**src/rtl/pipe_pkg.sv**
```systemverilog
// Shared pipeline-control definitions: forwarding select encodings, the
// multiply/divide latency default and the register-match helper.
package pipe_pkg;

  typedef enum logic [1:0] {
    FWD_RF  = 2'b00,
    FWD_WB  = 2'b01,
    FWD_MEM = 2'b10
  } fwd_sel_e;

  localparam int unsigned MD_LATENCY_DEF = 32;
  localparam int unsigned MD_CNT_W       = 6;
  localparam int unsigned PERF_CNT_W     = 32;

  // r0 is hard-wired to zero, so a write to it never produces a dependency.
  function automatic logic reg_hit(input logic [4:0] src,
                                   input logic       wr_en,
                                   input logic [4:0] dst);
    return wr_en && (src != 5'd0) && (src == dst);
  endfunction

  function automatic fwd_sel_e ex_fwd(input logic [4:0] src,
                                      input logic       wr_m,
                                      input logic [4:0] dst_m,
                                      input logic       wr_w,
                                      input logic [4:0] dst_w);
    fwd_sel_e sel;
    sel = FWD_RF;
    if (reg_hit(src, wr_m, dst_m)) begin
      sel = FWD_MEM;
    end else if (reg_hit(src, wr_w, dst_w)) begin
      sel = FWD_WB;
    end
    return sel;
  endfunction

endpackage

```
**src/rtl/md_busy_cnt.sv**
```systemverilog
// Multiply/divide occupancy timer: a down-counter loaded with LATENCY-1 on
// start; busy while the count is nonzero. A new start restarts the count.
module md_busy_cnt
  import pipe_pkg::*;
#(
  parameter int unsigned LATENCY = MD_LATENCY_DEF
) (
  input  logic clk,
  input  logic rst_n,
  input  logic start,
  output logic busy
);

  localparam logic [MD_CNT_W-1:0] LOAD_VAL = MD_CNT_W'(LATENCY - 1);

  logic [MD_CNT_W-1:0] md_cnt;

  always_ff @(posedge clk) begin
    if (!rst_n) begin
      md_cnt <= '0;
    end else if (start) begin
      md_cnt <= LOAD_VAL;
    end else if (md_cnt != '0) begin
      md_cnt <= md_cnt - MD_CNT_W'(1);
    end
  end

  assign busy = (md_cnt != '0);

endmodule

```
**src/rtl/hazard_ctrl.sv**
```systemverilog
// Pipeline hazard unit: EX/ID forwarding, load-use, branch and mult/div stalls.
// Optional saturating stall/flush counters when HAZARD_PERF_CNT_EN is defined.
module hazard_ctrl
  import pipe_pkg::*;
#(
  parameter int unsigned MD_LATENCY = MD_LATENCY_DEF
) (
  input  logic        clk,
  input  logic        rst_n,
  input  logic [4:0]  RsD,
  input  logic [4:0]  RtD,
  input  logic [4:0]  RsE,
  input  logic [4:0]  RtE,
  input  logic [4:0]  WriteRegE,
  input  logic [4:0]  WriteRegM,
  input  logic [4:0]  WriteRegW,
  input  logic        RegWriteE,
  input  logic        RegWriteM,
  input  logic        RegWriteW,
  input  logic        MemtoRegE,
  input  logic        MemtoRegM,
  input  logic        BranchD,
  input  logic        MdUseD,
  input  logic        MdStartE,
  output logic        StallF,
  output logic        StallD,
  output logic        FlushE,
  output logic [1:0]  ForwardAE,
  output logic [1:0]  ForwardBE,
  output logic        ForwardAD,
  output logic        ForwardBD,
`ifdef HAZARD_PERF_CNT_EN
  output logic [31:0] StallCnt,
  output logic [31:0] FlushCnt,
`endif
  output logic        MdBusy
);

  logic lwstall;
  logic brstall;
  logic mdstall;
  logic stall;
  logic md_busy;

  md_busy_cnt #(
    .LATENCY (MD_LATENCY)
  ) u_md_busy_cnt (
    .clk   (clk),
    .rst_n (rst_n),
    .start (MdStartE),
    .busy  (md_busy)
  );

  assign MdBusy = md_busy;

  // Forwarding is purely a function of register fields; the stall state never gates it.
  always_comb begin
    ForwardAE = ex_fwd(RsE, RegWriteM, WriteRegM, RegWriteW, WriteRegW);
    ForwardBE = ex_fwd(RtE, RegWriteM, WriteRegM, RegWriteW, WriteRegW);
    ForwardAD = reg_hit(RsD, RegWriteM, WriteRegM);
    ForwardBD = reg_hit(RtD, RegWriteM, WriteRegM);
  end

  always_comb begin
    lwstall = MemtoRegE && (RtE != 5'd0) && ((RtE == RsD) || (RtE == RtD));

    // A branch resolves in ID, so it waits on an ALU result still in EX or a load still in MEM.
    brstall = BranchD &&
              (reg_hit(RsD, RegWriteE, WriteRegE) ||
               reg_hit(RtD, RegWriteE, WriteRegE) ||
               reg_hit(RsD, MemtoRegM, WriteRegM) ||
               reg_hit(RtD, MemtoRegM, WriteRegM));

    // MdStartE covers the cycle the counter is being loaded but not yet busy.
    mdstall = MdUseD && (md_busy || MdStartE);

    stall = lwstall || brstall || mdstall;
  end

  assign StallF = stall;
  assign StallD = stall;
  assign FlushE = stall;

`ifdef HAZARD_PERF_CNT_EN
  logic [PERF_CNT_W-1:0] stall_cnt_q;
  logic [PERF_CNT_W-1:0] flush_cnt_q;

  always_ff @(posedge clk) begin
    if (!rst_n) begin
      stall_cnt_q <= '0;
      flush_cnt_q <= '0;
    end else begin
      if (stall && (stall_cnt_q != '1)) begin
        stall_cnt_q <= stall_cnt_q + PERF_CNT_W'(1);
      end
      if (brstall && (flush_cnt_q != '1)) begin
        flush_cnt_q <= flush_cnt_q + PERF_CNT_W'(1);
      end
    end
  end

  assign StallCnt = stall_cnt_q;
  assign FlushCnt = flush_cnt_q;
`endif

endmodule

```
**config.mk**
```make
export PLATFORM = ihp-sg13g2
export DESIGN_NAME = hazard_ctrl
export DESIGN_NICKNAME = d
export VERILOG_FILES = /design/src/rtl/pipe_pkg.sv /design/src/rtl/md_busy_cnt.sv /design/src/rtl/hazard_ctrl.sv
export SDC_FILE = /design/constraint.sdc
export NUM_CORES = 1
export LEC_CHECK = 0
export BUFFER_PORTS_ARGS = -buffer_cell sg13g2_buf_2
export CAP_MARGIN = 20
export CORE_AREA = 35 35 98 101
export DETAILED_ROUTE_END_ITERATION = 16
export DIE_AREA = 0 0 133 136
export PLACE_DENSITY = 0.83
export SYNTH_ARGS = -nofsm -noshare
export SYNTH_HDL_FRONTEND = slang
export SYNTH_SLANG_ARGS = --single-unit
```
**constraint.sdc**
```tcl
create_clock -name clk -period 3.35 [get_ports clk]
set_clock_uncertainty 0.05 [all_clocks]
set_input_delay 1.005 -clock clk [delete_from_list [all_inputs] [get_ports clk]]
set_output_delay 1.005 -clock clk [all_outputs]
set_load 0.03 [all_outputs]
```
==> PnR_summary.wiki, run 1 <==
{| class="wikitable"
! Metric !! Value
|-
| Outcome || completed
|-
| Well-tap cell count || 0
|-
| Top flop regs || u_md_busy_cnt.md_cnt: 6 flops
|-
| Antenna diodes || 0
|-
| Final wirelength || 5400 µm
|-
| Initial antenna violation count || 0
|-
| Sum of overflow across all layers after global routing || 0
|-
| Startpoint of the worst register-to-register path || u_md_busy_cnt.md_cnt[0]$_SDFFE_PN0P_
|-
| Startpoint class of the critical path || input port
|-
| # DRC || 0
|-
| Fmax || 0.339 GHz
|-
| Maximum number of pins on one net before global-route repair || 8
|-
| TritonCTS Buffers || 3
|-
| Final setup violating endpoints || 0
|-
| Hold/Removal Path Class || flip-flop to flip-flop
|-
| Slew @ Worst Pin || 215 ps
|-
| Setup repair after global routing missed its margin || no
|-
| Nature of the critical path endpoint || output port
|-
| Worst hold path stage count || 2
|-
| Sequential cell area || 294 µm²
|-
| Mean cell area of the mapped netlist || 13.4 µm²
|-
| Startpoint of the lowest-slack hold path || u_md_busy_cnt.md_cnt[5]$_SDFFE_PP0P_
|-
| Number of nets still failing antenna checks after routing || 0
|-
| Global-route layer with the greatest usage || Metal2
|-
| Sequential area share after synthesis || 0.176
|-
| Fraction of post-synthesis cell area in the top cell type by area || 0.295
|-
| Vias in the first global route || 1072
|-
| Slack of the worst reg-to-reg path || 2320 ps
|-
| Leakage power || 111 nW
|-
| Clock transition at the register clock pins on the worst setup and hold paths after CTS || 40 ps
|-
| Worst voltage drop across the vdd grid || 0.484 mV
|-
| Global-route Metal3 utilization || 0.0580
|-
| Number of buffers inserted by port buffering || 54
|-
| Floorplan die area || 18100 µm²
|-
| Cell count after synthesis || 125
|-
| DIE HEIGHT || 136 µm
|-
| Final GP Congestion || 0.538
|-
| Metal4 global-route usage || 0
|-
| Multi-input gate area || 1330 µm²
|-
| Post-layout net count || 232
|-
| Final critical-path required period || 2950 ps
|-
| CTS tree || built
|-
| Signal arrival time at the worst endpoint || 1900 ps
|-
| Total count of max-transition violations in the final report || 0
|-
| Largest register FFs || 6
|-
| Initial DRC Count || 34
|-
| Filler cell count in the final layout || 225
|-
| Worst-case clock buffer depth || 2
|-
| Worst Path Max Fanout || 4
|-
| Number of hold violations in the final report || 0
|-
| Headroom to the max-slew limit || 0.914
|-
| Number of ports placed on the die boundary || 55
|-
| Insertion delay to the later sink of the worst-skew pair || 150 ps
|-
| Metal2 Usage GRT || 0.101
|-
| Register with the most flip-flops || u_md_busy_cnt.md_cnt
|-
| Number of buffers inserted to repair setup after CTS || 0
|-
| Library cell used as clock root buffer || buf_2
|-
| Distinct cell type count after synthesis || 21
|-
| Overall via count from detail_route || 1023
|-
| Post-Syn Area || 1670 µm²
|-
| H-Tree Depth || 1
|-
| Finished Cell Area || 2210 µm²
|-
| Synth area leader || xnor2_1
|-
| Layout cell share with drive strength beyond 1 || 0.330
|-
| Total core area || 3800 µm²
|-
| GRT Resource Usage Total || 0.0385
|-
| Yosys warning count || 1
|-
| Max capacitance violation total || 0
|-
| Rows || 16
|-
| R2R cell count || 5
|-
| Worst Hold End || u_md_busy_cnt.md_cnt[5]$_SDFFE_PP0P_
|-
| Register bit count reported by yosys || 6
|-
| Standard cell area after detailed placement || 2180 µm²
|-
| Vias per cell || 5.53
|-
| Die Wd || 133 µm
|-
| Resized Gates After CTS || 0
|-
| Number of optimization iterations in the first detailed-route pass || 4
|-
| Layout overhead on the synthesized area || 32.2%
|-
| Power Dens Cells || 104 nW/µm²
|-
| Detailed Place HPWL || 4890 µm
|-
| Post-route fraction of the period consumed by the critical path || 0.881
|-
| Number of max-fanout violations in the final report || 0
|-
| Setup CP Type || input port to output port
|-
| Biggest area contributors in the synthesized netlist || xnor2_1, dfrbpq_1, xor2_1
|-
| TNS Setup || 0 ps
|-
| Number of buffers inserted for hold repair after clock tree synthesis || 0
|-
| Global-route wire length before repair || 7480 µm
|-
| Starting density of the core || 0.439
|-
| Number of clock sinks seen by CTS || 6
|-
| Worst path required time || 2290 ps
|-
| End of the worst register-to-register path || u_md_busy_cnt.md_cnt[4]$_SDFFE_PN0P_
|-
| Detailed-route wire length per cell || 29.2 µm
|}
-- power by group --
| group | internal (W) | switching (W) |
|---|---|---|
| clock | 0.0000176 | 0.0000161 |
| combinational | 0.0000445 | 0.0000469 |
| sequential | 0.000102 | 0.00000248 |
| total | 0.000164 | 0.0000654 |
-- per-layer routing --
metal / wire length, µm / up-vias
Metal5: 0 / -
Metal4: 107 / 0
Metal3: 2210 / 14
Metal2: 3080 / 460
Metal1: - / 549
-- how the worst max path moves through the flow --
| stage | end | from | cells past startpoint | slack (ps) |
|---|---|---|---|---|
| global route | FlushE | RsD[3] | 7 | 310 |
| finish | StallF | RsD[3] | 7 | 400 |
| CTS | FlushE | RtE[3] | 7 | 400 |
| global placement | StallD | RsD[3] | 7 | 410 |
| detailed placement | FlushE | RtD[2] | 7 | 400 |
| floorplan | StallD | RsD[3] | 6 | 300 |
-- critical path, stage by stage --
cell and delay [ps]:
buf_2 80, nor4_1 150, nor2b_1 150, nor4_1 70
o21ai_1 110, nand4_1 170, buf_2 160
-- logic make-up after synthesis --
group           synth area share
simple gates               0.283
flops                      0.176
xor+xnor                   0.434
buf+inv                   0.0261
compound gates            0.0651
other cells              0.00434
mux                       0.0109
-- layout by cell type, fill, tap and decap left out, drive strengths merged --
cell type,Yosys,routed
buf,2,57
xnor2,34,34
xor2,16,16
nor4,13,13
o21ai,7,7
nor2b,6,6
nand3,6,6
dfrbpq,6,6
tiehi,1,6
nand4,5,5
nand2,5,5
and2,5,5
a21oi,5,5
inv,5,5
nor3,4,4
nor2,2,2
or3,1,1
mux2,1,1
or2,1,1
-- cell usage after synthesis --
| library cell | number |
|---|---|
| nand3_1 | 6 |
| or2_2 | 1 |
| o21ai_1 | 7 |
| a21oi_1 | 5 |
| dfrbpq_1 | 6 |
| nor2_1 | 2 |
| nor3_1 | 4 |
| inv_1 | 4 |
| xnor2_1 | 34 |
| nand4_1 | 5 |
| nand2_1 | 5 |
| inv_2 | 1 |
| mux2_1 | 1 |
| nor2b_1 | 6 |
| and2_1 | 5 |
| buf_1 | 2 |
| xor2_1 | 16 |
| nor4_1 | 12 |
| tiehi | 1 |
| or3_2 | 1 |
| nor4_2 | 1 |
-- area by class of cell --
type	count	area share
tie	6	0.0197
clock buffer	3	0.0123
multi-input combinational	111	0.600
inverter	5	0.0131
sequential	6	0.133
timing repair buffer	54	0.222
-- through the flow --
stage | setup slack, ps | util | cells | hold slack [ps] | power (W)
global route | 307 | 0.581 | 185 | 272 | 0.000240
global placement | 413 | 0.574 | 182 | 230 | 0.000193
detailed placement | 396 | 0.574 | 182 | 245 | 0.000196
finish | 398 | 0.581 | 185 | 253 | 0.000229
floorplan | 299 | - | 130 | 217 | 0.000154
CTS | 398 | 0.581 | 185 | 256 | 0.000230
No activity file was read; power rests on OpenSTA's default activity.
==> run 2, diff against run 1 <==
Settings changed: PLACE_DENSITY 0.83 to 0.85, SYNTH_HIERARCHICAL set to 1.
==> run 2 against run 1 <==
Compared with the run above:
- critical path depth unchanged
- design area is 4.8% higher
- critical path type unchanged
- non-clock buffer count unchanged
- global-route usage grew 0.42 points
- maximum frequency fell by 0.10%
- wire length up 6.0%
- area after synthesis is 6.4% higher
- clock-buffer cell count stayed put
- sequential power about the same
- highest routed layer unchanged
==> PnR_summary.wiki, run 2 <==
{| class="wikitable"
! Metric !! Value
|-
| Top flop regs || u_md_busy_cnt/md_cnt: 6 flops
|-
| Starting density of the core || 0.468 (+0.0281)
|-
| Post-route non-filler standard cell count || 185 (unchanged)
|-
| Post-layout net count || 232 (unchanged)
|-
| Largest register FFs || 6 (unchanged)
|-
| Biggest area contributors in the synthesized netlist || xnor2_1, dfrbpq_1, xor2_1
|-
| Number of buffers inserted by port buffering || 54 (unchanged)
|-
| Library cell used as clock root buffer || buf_2
|-
| Startpoint class of the critical path || input port
|-
| CTS tree || built
|-
| Post-Syn Area || 1780 µm² (+6.4%)
|-
| Clock transition at the register clock pins on the worst setup and hold paths after CTS || 40 ps (about the same)
|-
| Most frequent cells after synthesis || xnor2_1, xor2_1, nor4_1, nor4_2
|-
| Metal2 wire length || 3510 µm (+14%)
|-
| Multi-input gate area || 1460 µm² (+9.8%)
|-
| DIE HEIGHT || 136 µm (unchanged)
|-
| Signal arrival time at the worst endpoint || 1900 ps (about the same)
|-
| Sequential area share after synthesis || 0.165 (-0.0106)
|-
| Initial antenna violation count || 0 (unchanged)
|-
| Insertion delay to the later sink of the worst-skew pair || 140 ps (about the same)
|-
| Global-route Metal3 utilization || 0.0578 (-0.000195)
|-
| Number of buffers inserted for hold repair after clock tree synthesis || 0 (unchanged)
|-
| Setup CP Type || input port to output port
|-
| Metal3 Wirelength || 2150 µm (-2.8%)
|-
| Number of optimization iterations in the first detailed-route pass || 4 (unchanged)
|-
| Standard cell area after detailed placement || 2290 µm² (+4.9%)
|-
| Most common library cell in the layout ignoring fill and taps || buf_2
|-
| Max capacitance violation total || 0 (unchanged)
|-
| Headroom to the max-slew limit || 0.897 (-0.0178)
|-
| Yosys warning count || 4 (+3)
|-
| Number of placed cells counting well taps || 182 (unchanged)
|-
| Floorplan die area || 18100 µm² (unchanged)
|-
| Number of ports placed on the die boundary || 55 (unchanged)
|-
| Final critical-path required period || 2950 ps (+3.06 ps)
|-
| Core occupancy in the finished layout || 0.609 (+0.0281)
|-
| Total core area || 3800 µm² (unchanged)
|-
| Worst path required time || 2290 ps (about the same)
|-
| Nature of the critical path endpoint || output port
|-
| Most frequent cell after synthesis || xnor2_1
|-
| Power Dens Cells || 102 nW/µm² (-1.4%)
|-
| Global-route layer with the greatest usage || Metal2
|-
| Layout overhead on the synthesized area || 30.3%
|-
| Number of hold violations in the final report || 0 (unchanged)
|-
| Maximum number of pins on one net before global-route repair || 9 (+1)
|-
| Vias in the first global route || 1153 (+7.6%)
|-
| Metal4 global-route usage || 0 (unchanged)
|-
| Register bit count reported by yosys || 6 (unchanged)
|-
| Mean cell area of the mapped netlist || 14.2 µm² (+6.4%)
|-
| Initial DRC Count || 35 (+2.9%)
|-
| Dominant synthesized flop cell || dfrbpq_1
|-
| Global-route wire length before repair || 8340 µm (+12%)
|-
| Final setup violating endpoints || 0 (unchanged)
|-
| Routed length on Metal4 || 62 µm (-42%)
|-
| Resized Gates After CTS || 0 (unchanged)
|-
| Antenna diodes || 0 (unchanged)
|-
| Sum of overflow across all layers after global routing || 0 (unchanged)
|-
| Fraction of post-synthesis cell area in the top cell type by area || 0.278 (-0.0178)
|-
| Leakage power || 106 nW (-4.4%)
|-
| Vias per cell || 5.66 (+2.3%)
|-
| Finished Cell Area || 2320 µm² (+4.8%)
|-
| Overall power consumption || 0.000237 W (+3.4%)
|-
| Cell count after synthesis || 125 (unchanged)
|-
| Distinct cell type count after synthesis || 25 (+19%)
|-
| Total count of max-transition violations in the final report || 0 (unchanged)
|-
| H-Tree Depth || 1 (unchanged)
|-
| Detailed Place HPWL || 5170 µm (+5.8%)
|-
| Commonest cells after routing, fill and taps aside || buf_2, xnor2_1, xor2_1
|-
| # DRC || 0 (unchanged)
|-
| GRT Resource Usage Total || 0.0427 (+0.00421)
|-
| Setup repair after global routing missed its margin || no
|-
| Worst Path Max Fanout || 4 (unchanged)
|-
| Slew @ Worst Pin || 259 ps (+44.7 ps)
|-
| Post-route fraction of the period consumed by the critical path || 0.882 (+0.000912)
|-
| Filler cell count in the final layout || 209 (-7.1%)
|-
| Number of clock sinks seen by CTS || 6 (unchanged)
|-
| Overall via count from detail_route || 1047 (+2.3%)
|-
| Register with the most flip-flops || u_md_busy_cnt/md_cnt
|-
| Hold/Removal Path Class || flip-flop to flip-flop
|-
| TNS Setup || 0 ps (unchanged)
|-
| Layout cell share with drive strength beyond 1 || 0.373 (+0.0432)
|-
| Synth area leader || xnor2_1
|-
| TritonCTS Buffers || 3 (unchanged)
|-
| Number of max-fanout violations in the final report || 0 (unchanged)
|-
| Number of nets still failing antenna checks after routing || 0 (unchanged)
|-
| Worst-case clock buffer depth || 2 (unchanged)
|-
| Final wirelength || 5730 µm (+6.0%)
|-
| Detailed-route wire length per cell || 30.9 µm (+6.0%)
|-
| Number of buffers inserted to repair setup after CTS || 0 (unchanged)
|-
| Outcome || completed
|-
| Worst voltage drop across the vdd grid || 1.12 mV (+130%)
|-
| Well-tap cell count || 0 (unchanged)
|-
| Die Wd || 133 µm (unchanged)
|-
| Sequential cell area || 294 µm² (unchanged)
|-
| Rows || 16 (unchanged)
|-
| Metal2 Usage GRT || 0.120 (+0.0195)
|-
| Final GP Congestion || 0.558 (+3.7%)
|-
| Fmax || 0.338 GHz (-0.10%)
|}
[run 2: logic make-up after synthesis]
| kind of cell | after synthesis | synth area share |
|---|---|---|
| XOR/XNOR | 50 | 0.408 |
| AND/OR/NAND/NOR | 52 | 0.340 |
| other | 1 | 0.00408 |
| buffers and inverters | 3 | 0.0112 |
| flip-flops | 6 | 0.165 |
| AO/OA/AOI/OAI | 13 | 0.0714 |
[run 2: worst max-delay path, stage by stage]
cell	delay (ps)
buf_2	90
nor4_2	150
nor2b_2	150
nor4_1	60
o21ai_1	100
nand4_1	170
buf_2	170
[run 2: per-layer routing]
layer / part of all wire / vias up
Metal1: - / 563
Metal2: 0.61 / 474
Metal3: 0.38 / 10
Metal4: 0.011 / 0
Metal5: 0 / -
[run 2: cell type report]
class / count / share of cell area
clock buffers: 3 / 0.0117
inverters: 1 / 0.00235
multi-input cells: 115 / 0.629
flip-flops and latches: 6 / 0.127
tie cells: 6 / 0.0188
repair buffers: 54 / 0.211
[run 2: path summary, 6_finish.rpt]
kind	startpoint	end	slack, ps	cells after the start
worst min register to register	u_md_busy_cnt/md_cnt[5]$_SDFFE_PP0P_	u_md_busy_cnt/md_cnt[5]$_SDFFE_PP0P_	280	2
worst max register to register	u_md_busy_cnt/md_cnt[2]$_SDFFE_PN0P_	u_md_busy_cnt/md_cnt[0]$_SDFFE_PN0P_	2440	3
worst max-delay path	RsD[2]	FlushE	400	7
worst min-delay path	u_md_busy_cnt/md_cnt[5]$_SDFFE_PP0P_	u_md_busy_cnt/md_cnt[5]$_SDFFE_PP0P_	280	2
[run 2: per-stage QoR]
stage / setup WS [ps] / hold slack [ps]
2_1_floorplan: 324 / 239
3_3_place_gp: 453 / 258
3_5_place_dp: 389 / 270
4_1_cts: 386 / 279
5_1_grt: 321 / 296
6_report: 395 / 277
[run 2: power by group]
| part | switching [W] | internal [W] | total [W] |
|---|---|---|---|
| logic | 0.0000509 | 0.0000464 | 0.0000973 |
| clock network | 0.0000152 | 0.0000175 | 0.0000328 |
| registers | 0.00000435 | 0.000103 | 0.000107 |
